`src/rtl/dfe_bit_deframer.sv`:
```
// Bit-stream deframer for the DFE decision output: sync-word search with flywheel,
// MSB-first byte packing, and a small output FIFO toward the MAC.
module dfe_bit_deframer #(
    parameter logic [15:0] SYNC_WORD   = 16'hA5F0,
    parameter int          SYNC_TOL    = 1,
    parameter int          FRAME_BYTES = 32,
    parameter int          MISS_MAX    = 2,
    parameter int          FIFO_DEPTH  = 4
) (
    input  logic       clk,
    input  logic       reset,
    input  logic       bit_in,
    input  logic       bit_valid,
    output logic [7:0] byte_out,
    output logic       byte_sof,
    output logic       byte_valid,
    input  logic       byte_ready,
    output logic       locked,
    output logic       overrun
);
    localparam int BCW = $clog2(FRAME_BYTES + 1);
    localparam int MW  = $clog2(MISS_MAX + 1);
    localparam int AW  = $clog2(FIFO_DEPTH);

    typedef enum logic [1:0] {SEARCH, LOCKED, CHECK} state_t;

    state_t          state;
    logic [15:0]     sreg;
    logic [15:0]     cand;
    logic [4:0]      errs;
    logic            sync_ok;
    logic [2:0]      bitcnt;
    logic [BCW-1:0]  bytecnt;
    logic [MW-1:0]   miss;
    logic [3:0]      chkcnt;
    logic            sof_pend;

    // Sync compare uses the window that includes the bit arriving this clk.
    always_comb begin
        cand = {sreg[14:0], bit_in};
        errs = '0;
        for (int i = 0; i < 16; i++) begin
            errs = errs + {4'b0, cand[i] ^ SYNC_WORD[i]};
        end
        sync_ok = (errs <= 5'(SYNC_TOL));
    end

    always_ff @(posedge clk) begin
        if (reset) begin
            state    <= SEARCH;
            sreg     <= '0;
            bitcnt   <= '0;
            bytecnt  <= '0;
            miss     <= '0;
            chkcnt   <= '0;
            sof_pend <= 1'b0;
        end else if (bit_valid) begin
            sreg <= cand;
            case (state)
                SEARCH: begin
                    if (sync_ok) begin
                        state    <= LOCKED;
                        bitcnt   <= '0;
                        bytecnt  <= '0;
                        miss     <= '0;
                        sof_pend <= 1'b1;
                    end
                end
                LOCKED: begin
                    bitcnt <= bitcnt + 3'd1;
                    if (bitcnt == 3'd7) begin
                        sof_pend <= 1'b0;
                        if (bytecnt == BCW'(FRAME_BYTES - 1)) begin
                            state   <= CHECK;
                            bytecnt <= '0;
                            chkcnt  <= '0;
                        end else begin
                            bytecnt <= bytecnt + BCW'(1);
                        end
                    end
                end
                CHECK: begin
                    chkcnt <= chkcnt + 4'd1;
                    if (chkcnt == 4'd15) begin
                        bitcnt  <= '0;
                        bytecnt <= '0;
                        if (sync_ok) begin
                            miss     <= '0;
                            state    <= LOCKED;
                            sof_pend <= 1'b1;
                        end else if ((miss + MW'(1)) == MW'(MISS_MAX)) begin
                            miss  <= '0;
                            state <= SEARCH;
                        end else begin
                            // Flywheel: trust the frame timing through a bad sync.
                            miss     <= miss + MW'(1);
                            state    <= LOCKED;
                            sof_pend <= 1'b1;
                        end
                    end
                end
                default: state <= SEARCH;
            endcase
        end
    end

    assign locked = (state != SEARCH);

    // byte_valid/byte_ready: the head entry transfers on any rising clk where both
    // are high; byte_out/byte_sof stay stable while byte_valid is high and unaccepted.
    logic [8:0]  mem [FIFO_DEPTH];
    logic [AW-1:0] wr_ptr, rd_ptr;
    logic [AW:0] count;
    logic [8:0]  head, last;
    logic        full, empty, wr_req, wr_en, rd_en;

    assign full   = (count == (AW+1)'(FIFO_DEPTH));
    assign empty  = (count == '0);
    assign wr_req = bit_valid && (state == LOCKED) && (bitcnt == 3'd7);
    assign rd_en  = !empty && byte_ready;
    assign wr_en  = wr_req && (!full || rd_en);
    assign head   = mem[rd_ptr];

    always_ff @(posedge clk) begin
        if (wr_en) begin
            mem[wr_ptr] <= {sof_pend, sreg[6:0], bit_in};
        end
    end

    always_ff @(posedge clk) begin
        if (reset) begin
            wr_ptr  <= '0;
            rd_ptr  <= '0;
            count   <= '0;
            last    <= '0;
            overrun <= 1'b0;
        end else begin
            if (wr_en) begin
                wr_ptr <= wr_ptr + AW'(1);
            end
            if (rd_en) begin
                rd_ptr <= rd_ptr + AW'(1);
                last   <= head;
            end
            if (wr_en && !rd_en) begin
                count <= count + (AW+1)'(1);
            end else if (!wr_en && rd_en) begin
                count <= count - (AW+1)'(1);
            end
            overrun <= wr_req && full && !rd_en;
        end
    end

    // When empty the outputs repeat the most recently consumed entry.
    assign byte_valid = !empty;
    assign byte_out   = empty ? last[7:0] : head[7:0];
    assign byte_sof   = empty ? last[8]   : head[8];

endmodule

```
`config.mk`:
```
export PLATFORM = ihp-sg13g2
export DESIGN_NAME = dfe_bit_deframer
export DESIGN_NICKNAME = d
export VERILOG_FILES = /design/src/rtl/dfe_bit_deframer.sv
export SDC_FILE = /design/constraint.sdc
export NUM_CORES = 1
export LEC_CHECK = 0
export BUFFER_PORTS_ARGS = -buffer_cell sg13g2_buf_2
export CAP_MARGIN = 20
export CORE_MARGIN = 17
export CORE_UTILIZATION = 45
export DETAILED_ROUTE_END_ITERATION = 8
export GPL_TIMING_DRIVEN = 1
export PLACE_DENSITY = 0.72
export SETUP_SLACK_MARGIN = 0.15
export SYNTH_ARGS = -nofsm -noshare
export SYNTH_HDL_FRONTEND = slang
export SYNTH_SLANG_ARGS = --single-unit
```
`constraint.sdc`:
```
create_clock -name clk -period 2.95 [get_ports clk]
set_clock_uncertainty 0.15 [all_clocks]
set_input_delay 0 -clock clk [delete_from_list [all_inputs] [get_ports clk]]
set_output_delay 0 -clock clk [all_outputs]
set_load 0.01 [all_outputs]
```
==> impl_metrics.ini, run 1 <==
[run_status]
run_status = finished, violations left
violations = fanout limit

[setup_path]
critical_path_class = register to register
cp-end-kind = register
ff2ff_path_depth = 8
critical_path.cell_chain = xor2_1 -> xnor2_1 -> nor3_1 -> o21ai_1 -> a21o_1 -> nand3_1 -> a21oi_1 -> dlygate4sd3_1
cp.required_ns = 3.02
arrival_ns = 1.99
crit_slowest_cell = dlygate4sd3_1
rrSetupSlack_ns = 1.03
crit_path_max_incr_delay_ns = 0.39
critPathLaunchType = register
rr_endpoint = bytecnt[3]$_SDFFE_PP0P_
rr_startpoint = sreg[6]$_SDFFE_PP0P_
crit_fanout = 8

[global_route]
grt_usage_pct = 6.34
grt_max_degree = 17
gr-usage-metal4_pct = 0.0938
grt_overflow_total = 0
grt_pass1_wl_um = 21300
antenna_found_initial = 0
use_metal2_pct = 15.9
grt_pass1_vias = 3475
use_metal3_pct = 9.97
grt.busiest_layer = Metal2

[final_layout]
seq_area_um2 = 4310
final_area_um2 = 9440
fillers = 998
insertedDiodeCount = 0
area_growth_pct = 12.6
drive_gt1_share_pct = 6.34
multi_input_area_um2 = 3560
nets = 583
stdcell_count = 584

[sta]
worst_pin_slew_ns = 0.426
slew_headroom_pct = 83.0
period_minus_slack_ns = 1.92
hold_viol_final = 0
rsz0062_at_grt = false
setup_violations = 0
drv_fanout = 1
period_share_pct = 65.0
setup-tns-final_ns = 0
fmax_mhz = 522
drv_slew = 0

[floorplan]
core.rowCount = 35
core_area_um2 = 18000
pin_count = 17
die_x_um = 171
tap_cells = 0
start_util_pct = 46.7
die_h_um = 171
die_area_um2 = 29100

[clock_tree]
clk_path_buf_depth = 2
cts_resized = 0
ctsRootBufferMaster = buf_4
clock_latency_ns = 0.34
htreeDepth = 4
cts.sinks = 88
cts_buffers = 17
cts_tree = built
path_clk_slew_ns = 0.04

[placement]
place_area_um2 = 8920
dp.cells = 554
dp_hpwl_um = 9440
numPortBuffers = 16
gp_congestion = 0.457

[yosys]
synth_cell_types = 32
synth_top_cell_by_area = dfrbpq_1
syn_avg_cell_area_um2 = 18.0
synth_most_common_cell = dfrbpq_1
synth_seq_area_share_pct = 51.4
syn_area_um2 = 8380
synthTopCellsByCount = 88 x dfrbpq_1, 80 x nand2_1, 50 x a21oi_1
synth_seq_cells = 88
ys.flop_type = dfrbpq_1
yosysTopAreaCellShare_pct = 51.4
synth.area.top_cells = dfrbpq_1 51%, mux2_1 8.4%, nand2_1 6.9%
yosysWarnings = 1
syn_inst = 467

[routing]
drt-metal2-wl_um = 6800
viasPerCell = 5.73
drc = 0
drt-pass1-iter-count = 4
wl_metal3_um = 5630
routed_wl_um = 12700
drtIter0Drc = 131
wire_per_inst_um = 21.8
vias = 3347
drt.antenna.violating_nets = 0
metal4_length_um = 312

[worst_hold_path]
holdPathStages = 3
hp-start = reset
min_to = bytecnt[1]$_SDFFE_PP0P_
hold_path_class = primary input to register

[power]
power_mw = 2.39
p_leak_nw = 574
p_per_area_nw_per_um2 = 253
ir_drop_uv = 4400

[run]
maxCapViolations = 0
[cell families (layout without fill, tap and decap cells)]
group / after synthesis / after routing / synth area share (%)
xor+xnor: 16 / 16 / 2.77
flops: 88 / 88 / 51.4
compound gates: 92 / 92 / 10.9
buf+inv: 57 / 87 / 6.06
other cells: 1 / 88 / 0.0866
simple gates: 165 / 165 / 16.2
mux: 48 / 48 / 12.5
[cell type report]
type	count	area share, %
Sequential cell	88	45.7
Tie cell	88	6.77
Clock inverter	8	0.461
Multi-Input combinational cell	321	37.7
Clock buffer	17	4.15
Inverter	16	0.923
Timing Repair Buffer	46	4.33
[registers in the layout, indices dropped and copies added (netlist names), 3 cells and up, named ones only]
| name | flops |
|---|---|
| sreg | 15 |
| bitcnt | 3 |
| bytecnt | 6 |
| chkcnt | 4 |
| mem | 36 |
| count | 3 |
| last | 9 |
[where the power goes]
part	internal [mW]	switching, mW	total (mW)
registers	1.61	0.00155	1.62
clock network	0.417	0.310	0.728
logic	0.0125	0.0347	0.0473
total	2.04	0.346	2.39
[how the worst max path moves through the flow]
stage               slack (ns)  cells after the start                   start                 endpoint
finish                    1.03                      8    sreg[6]$_SDFFE_PP0P_  bytecnt[3]$_SDFFE_PP0P_
detailed placement        1.11                      6  bitcnt[0]$_SDFFE_PP0P_      mem[2][2]$_DFFE_PP_
CTS                       1.03                      8    sreg[6]$_SDFFE_PP0P_  bytecnt[3]$_SDFFE_PP0P_
floorplan                 1.48                      9    sreg[0]$_SDFFE_PP0P_  bytecnt[5]$_SDFFE_PP0P_
global placement          1.17                      6  bitcnt[0]$_SDFFE_PP0P_      mem[2][3]$_DFFE_PP_
global route              0.84                      8    sreg[6]$_SDFFE_PP0P_  bytecnt[3]$_SDFFE_PP0P_
[metal layers]
metal   vias up  part of all wire (%)
Metal1     1813                     -
Metal2     1480                    53
Metal3       54                    44
Metal4        0                   2.4
Metal5        -                     0
[critical path, delay by kind of cell (launching register included)]
family	cells	cell delay (ns)
flops	1	0.29
compound gates	3	0.41
simple gates	2	0.16
buf+inv	1	0.39
xor+xnor	2	0.41
[per-stage QoR]
stage / util [%] / hold slack, ns / setup slack, ns
after detailed placement: 49.6 / 0.0352 / 1.11
after global placement: 49.6 / 0.0325 / 1.17
after CTS: 52.5 / 0.0516 / 1.03
final: 52.5 / 0.0657 / 1.03
after floorplan: - / 0.0173 / 1.48
after global routing: 52.5 / 0.0533 / 0.839
[layout by cell type, fill, tap and decap left out, drive strengths merged, types with 5 or more instances in the layout]
cell	n
mux2	39
nor2	26
o21ai	21
inv	24
a21oi	50
nor2b	5
nand2	81
nor3	16
dlygate4sd3	5
dfrbpq	88
mux4	9
xor2	8
buf	58
nand3	8
tiehi	88
xnor2	8
a221oi	7
a21o	10
nand2b	7
nand4	5
[what timing repair did]
| item | 4_1_cts | 5_1_grt |
|---|---|---|
| hold endpoints to repair | 32 | 0 |
| setup buffers | 0 | 0 |
| setup endpoints to repair | 0 | 0 |
| hold buffers | 5 | 0 |
Note: power is estimated with default switching activity, not from simulation.
==> run 2, diff against run 1 <==
PLACE_DENSITY = 0.74   (was 0.72)
clock period = 1.55 ns   (was 2.95 ns; I/O delays follow)
==> run 2 against run 1 <==
Against the previous run:
- the flow still finishes with violations (fanout limit)
- setup slack got worse by 0.96 ns
- cell area grew 10%
- wire length rose by 11%
- sequential share of layout area fell by 4.0 points
- sequential cell count is the same
- clock power increased by 91%
- critical path depth rose by 1
- sequential power grew 90%
- power up 92%
- hold slack worse by 0.035 ns
- critical path type unchanged
- highest routed layer unchanged
==> impl_metrics.ini, run 2 (synthesized netlist as in run 1, its figures left out) <==
[routing]
routed_wl_um = 14100
vias = 3697
drc = 0
wire_per_inst_um = 21.7
viasPerCell = 5.68
drt-pass1-iter-count = 4
drt.antenna.violating_nets = 0
drtIter0Drc = 141
drt-metal2-wl_um = 7840
metal4_length_um = 501
wl_metal3_um = 5760

[setup_path]
crit_path_max_incr_delay_ns = 0.19
crit_slowest_cell = dfrbpq_2
critical_path_class = register to register
crit_start = sreg[6]$_SDFFE_PP0P_
critPathLaunchType = register
rr_endpoint = miss[1]$_SDFFE_PP0P_
rr_startpoint = sreg[6]$_SDFFE_PP0P_
cp_top_family = compound AO/OA/AOI/OAI gates
cp-end-kind = register
cp_num_buf_inv = 2
ff2ff_path_depth = 9
critical_path.cell_chain = xor2_1 -> xnor2_1 -> buf_2 -> nor3_1 -> o21ai_1 -> a21o_2 -> buf_2 -> a21oi_1 -> nor3_1
cp.required_ns = 1.60
crit_fanout = 6
arrival_ns = 1.53
rrSetupSlack_ns = 0.07

[global_route]
grt_overflow_total = 0
grt_pass1_wl_um = 22700
antenna_found_initial = 0
grt_usage_pct = 6.70
grt_max_degree = 17
grt_pass1_vias = 3770

[power]
p_per_area_nw_per_um2 = 441
ir_drop_uv = 6210
switchingPower_mw = 0.672
power.internal_mw = 3.91
seqPwrFrac_pct = 67.1
p_leak_nw = 535
comb_power_share_pct = 2.5
switching_share_pct = 14.7
power_mw = 4.58
power_frac_clock_pct = 30.4

[worst_hold_path]
min_to = sreg[8]$_SDFFE_PP0P_
hp-start = bit_valid
hold_path_class = primary input to register
holdPathStages = 5

[floorplan]
core.rowCount = 35
start_util_pct = 46.7
pin_count = 17
die_area_um2 = 29100
die_h_um = 171
core_area_um2 = 18000
die_x_um = 171
tap_cells = 0

[clock_tree]
clock_latency_ns = 0.34
cts_buffers = 17
path_clk_slew_ns = 0.04
cts.sinks = 88
htreeDepth = 4
clk_path_buf_depth = 2
cts_tree = built
ctsRootBufferMaster = buf_4

[sta]
setup_violations = 0
setup_ws_ns = 0.0703
drv_fanout = 1
worst_pin_slew_ns = 0.322
setup-tns-final_ns = 0
rsz0062_at_grt = true
period_minus_slack_ns = 1.48
period_share_pct = 95.5
hold_viol_final = 0
drv_slew = 0
fmax_mhz = 676
slew_headroom_pct = 87.2

[final_layout]
area_growth_pct = 23.9
drive_gt1_share_pct = 14.3
largest-register = mem
fillers = 927
fin_util_pct = 57.8
nets = 650
final_cell_mix = 88 x tiehi, 78 x dfrbpq_1, 77 x nand2_1
final_common_cell = tiehi
largest_register_ffs = 36
largestRegisters = mem x36, sreg x15, last x9
insertedDiodeCount = 0

[placement]
place_ws_ns = 0.00532
dp_hpwl_um = 10100
numPortBuffers = 16
gp_congestion = 0.460

[run_status]
run_status = finished, violations left
violations = fanout limit

[run]
maxCapViolations = 0
[run 2: cell count changes in the layout (fill, tap and decap cells not counted), sizes merged]
cell	delta
buf	+56
dlygate4sd3	+11
[run 2: cell type report]
type	count	area, um2	share of cell area, %
Multi-Input combinational cell	321	3660	35.3
Sequential cell	88	4330	41.7
Timing Repair Buffer	113	1230	11.9
Inverter	16	87.1	0.838
Clock buffer	17	392	3.77
Clock inverter	8	43.5	0.419
Tie cell	88	639	6.15
[run 2: metal layers]
layer	vias to the layer above	GRT usage (%)	share of wire, %
Metal5	-	0	0
Metal4	0	0.0313	3.6
Metal3	99	10.2	41
Metal2	1650	17.4	56
Metal1	1948	-	-
[run 2: what timing repair did]
item	CTS	global route
hold buffers	16	0
endpoints found under the setup margin	54	62
gates cloned	0	0
pin swaps	13	27
gates resized for setup	23	45
setup buffers	12	17
hold endpoints to repair	39	0
[run 2: tightest hold or removal path: stages]
cell	delay [ns]
buf_2	0.07
buf_1	0.13
buf_1	0.16
nand2_1	0.06
a21oi_1	0.06
[run 2: per-stage QoR]
| stage | hold slack [ns] | area (um2) | cells |
|---|---|---|---|
| floorplan | 0.0173 | 9020 | 554 |
| global placement | 0.0334 | 9130 | 581 |
| detailed placement | 0.0370 | 9130 | 581 |
| global route | 0.0429 | 10400 | 651 |
| finish | 0.0302 | 10400 | 651 |
| CTS | 0.00327 | 10000 | 634 |
[run 2: worst max path at each step]
stage | cells after the start | to | slack [ns]
detailed placement | 7 | bytecnt[5]$_SDFFE_PP0P_ | 0.005
finish | 9 | miss[1]$_SDFFE_PP0P_ | 0.07
floorplan | 9 | bytecnt[5]$_SDFFE_PP0P_ | 0.10
CTS | 8 | bytecnt[5]$_SDFFE_PP0P_ | 0.08
global route | 8 | bytecnt[5]$_SDFFE_PP0P_ | -0.06
global placement | 8 | bitcnt[0]$_SDFFE_PP0P_ | 0.06
[run 2: power groups by stage]
stage               Sequential (mW)  Clock (mW)  Combinational [mW]
CTS                            3.07        1.43               0.109
detailed placement             3.11           0              0.0842
finish                         3.08        1.39               0.115
floorplan                      3.11           0              0.0698
global placement               3.11           0              0.0828
global route                   3.07        1.52               0.130
==> run 3, diff against run 2 <==
BUFFER_PORTS_ARGS = unset   (was -buffer_cell sg13g2_buf_2)
DONT_BUFFER_PORTS = 1   (was unset)
PLACE_DENSITY = 0.73   (was 0.74)
==> run 3 against run 2 <==
Against the previous run:
- the flow still finishes with violations (fanout limit)
- first-iteration DRC count grew 5.7%
- count of clock-buffer cells in the layout unchanged
- die area did not move
- critical endpoint is now bytecnt[5]$_SDFFE_PP0P_
- largest power group unchanged
==> impl_metrics.ini, run 3 (synthesized netlist as in run 1, its figures left out) <==
[run_status]
run_status = finished, violations left
violations = fanout limit

[placement]
place_area_um2 = 8940
dp_hpwl_um = 9500
dp.cells = 555
gp_congestion = 0.457
numPortBuffers = 0

[final_layout]
insertedDiodeCount = 0
final_area_um2 = 10100
final_cell_mix = 88 x tiehi, 80 x nand2_1, 80 x dfrbpq_1
final_common_cell = tiehi
largestRegisters = mem x36, sreg x15, last x9
nets = 617
fin_util_pct = 56.0
drive_gt1_share_pct = 9.71
largest-register = mem
stdcell_count = 618
area_growth_pct = 20.0
largest_register_ffs = 36

[setup_path]
cp.required_ns = 1.61
crit_fanout = 6
ff2ff_path_depth = 7
critical_path_class = register to register
arrival_ns = 1.58
cp-end-kind = register
critPathLaunchType = register

[routing]
routed_wl_um = 13900
viasPerCell = 5.76
drt.antenna.violating_nets = 0
drt-pass1-iter-count = 4
wire_per_inst_um = 22.4
drc = 0
drt-metal2-wl_um = 7830
metal4_length_um = 311
wl_metal3_um = 5720
vias = 3559
drtIter0Drc = 149

[floorplan]
core_area_um2 = 18000
start_util_pct = 46.7
die_x_um = 171
core.rowCount = 35
pin_count = 17
die_area_um2 = 29100
die_h_um = 171
tap_cells = 0

[clock_tree]
cts_buffers = 17
cts.sinks = 88
ctsRootBufferMaster = buf_4
cts_tree = built
htreeDepth = 4
clock_latency_ns = 0.33
clk_path_buf_depth = 2
path_clk_slew_ns = 0.03

[sta]
worst_pin_slew_ns = 0.291
drv_slew = 0
rsz0062_at_grt = true
hold_viol_final = 0
fmax_mhz = 659
period_minus_slack_ns = 1.52
drv_fanout = 2
period_share_pct = 98.0
slew_headroom_pct = 88.4
setup_violations = 0
hold_slack_ns = 0.00464

[power]
p_per_area_nw_per_um2 = 452
switching_share_pct = 14.2
ir_drop_uv = 11600
power_mw = 4.55
seqPwrFrac_pct = 67.6
comb_power_share_pct = 2.3
p_leak_nw = 550
power.internal_mw = 3.90
switchingPower_mw = 0.647
power_frac_clock_pct = 30.1

[run]
maxCapViolations = 0

[global_route]
grt_usage_pct = 6.51
grt_max_degree = 52
grt_pass1_vias = 3546
antenna_found_initial = 0
grt_overflow_total = 0
grt_pass1_wl_um = 21900

[worst_hold_path]
holdPathStages = 4
hold_path_class = primary input to register
-- run 3: power groups by stage --
stage	Sequential (mW)	Clock, mW	Combinational, mW
floorplan	3.11	0	0.0698
global placement	3.11	0	0.0540
detailed placement	3.11	0	0.0555
CTS	3.07	1.40	0.0732
global route	3.07	1.49	0.116
finish	3.08	1.37	0.104
-- run 3: through the flow --
| stage | TNS [ns] | worst slack, ns |
|---|---|---|
| after CTS | 0 | 0.0306 |
| after floorplan | 0 | 0.104 |
| after global routing | -0.464 | -0.0771 |
| after global placement | 0 | 0.0708 |
| after detailed placement | -0.0194 | -0.0194 |
| final | 0 | 0.0317 |
-- run 3: worst paths after layout --
check	to	from	slack [ns]
max	bytecnt[5]$_SDFFE_PP0P_	sreg[13]$_SDFFE_PP0P_	0.03
min	bytecnt[0]$_SDFFE_PP0P_	bit_valid	0.005
max reg2reg	bytecnt[5]$_SDFFE_PP0P_	sreg[13]$_SDFFE_PP0P_	0.03
min reg2reg	mem[2][5]$_DFFE_PP_	mem[2][5]$_DFFE_PP_	0.14
-- run 3: timing repair --
| item | CTS | global route |
|---|---|---|
| gates cloned | 0 | 0 |
| pin swaps | 7 | 9 |
| setup endpoints to repair | 32 | 70 |
| hold buffers | 22 | 3 |
| setup buffers | 6 | 5 |
| endpoints found under the hold margin | 75 | 49 |
| gates resized for setup | 10 | 30 |
-- run 3: area by class of cell --
type                            instances  area, um2
Fill cell                             949       7910
Clock inverter                          8       43.5
Tie cell                               88        639
Sequential cell                        88       4330
Timing Repair Buffer                   80        945
Clock buffer                           17        392
Inverter                               16       87.1
Multi-Input combinational cell        321       3630
-- run 3: worst max-delay path, stage by stage (launching register included) --
cell	delay, ns
dfrbpq_2	0.21
xor2_1	0.16
xnor2_1	0.16
nor4_2	0.16
a22oi_1	0.10
a21o_2	0.20
a221oi_1	0.20
nor3_2	0.06
-- run 3: routing by layer --
| layer | vias up | share of wire [%] | track usage (%) |
|---|---|---|---|
| Metal1 | 1886 | - | - |
| Metal5 | - | 0 | 0 |
| Metal4 | 0 | 2.2 | 0.0156 |
| Metal3 | 71 | 41 | 10.3 |
| Metal2 | 1602 | 57 | 16.4 |
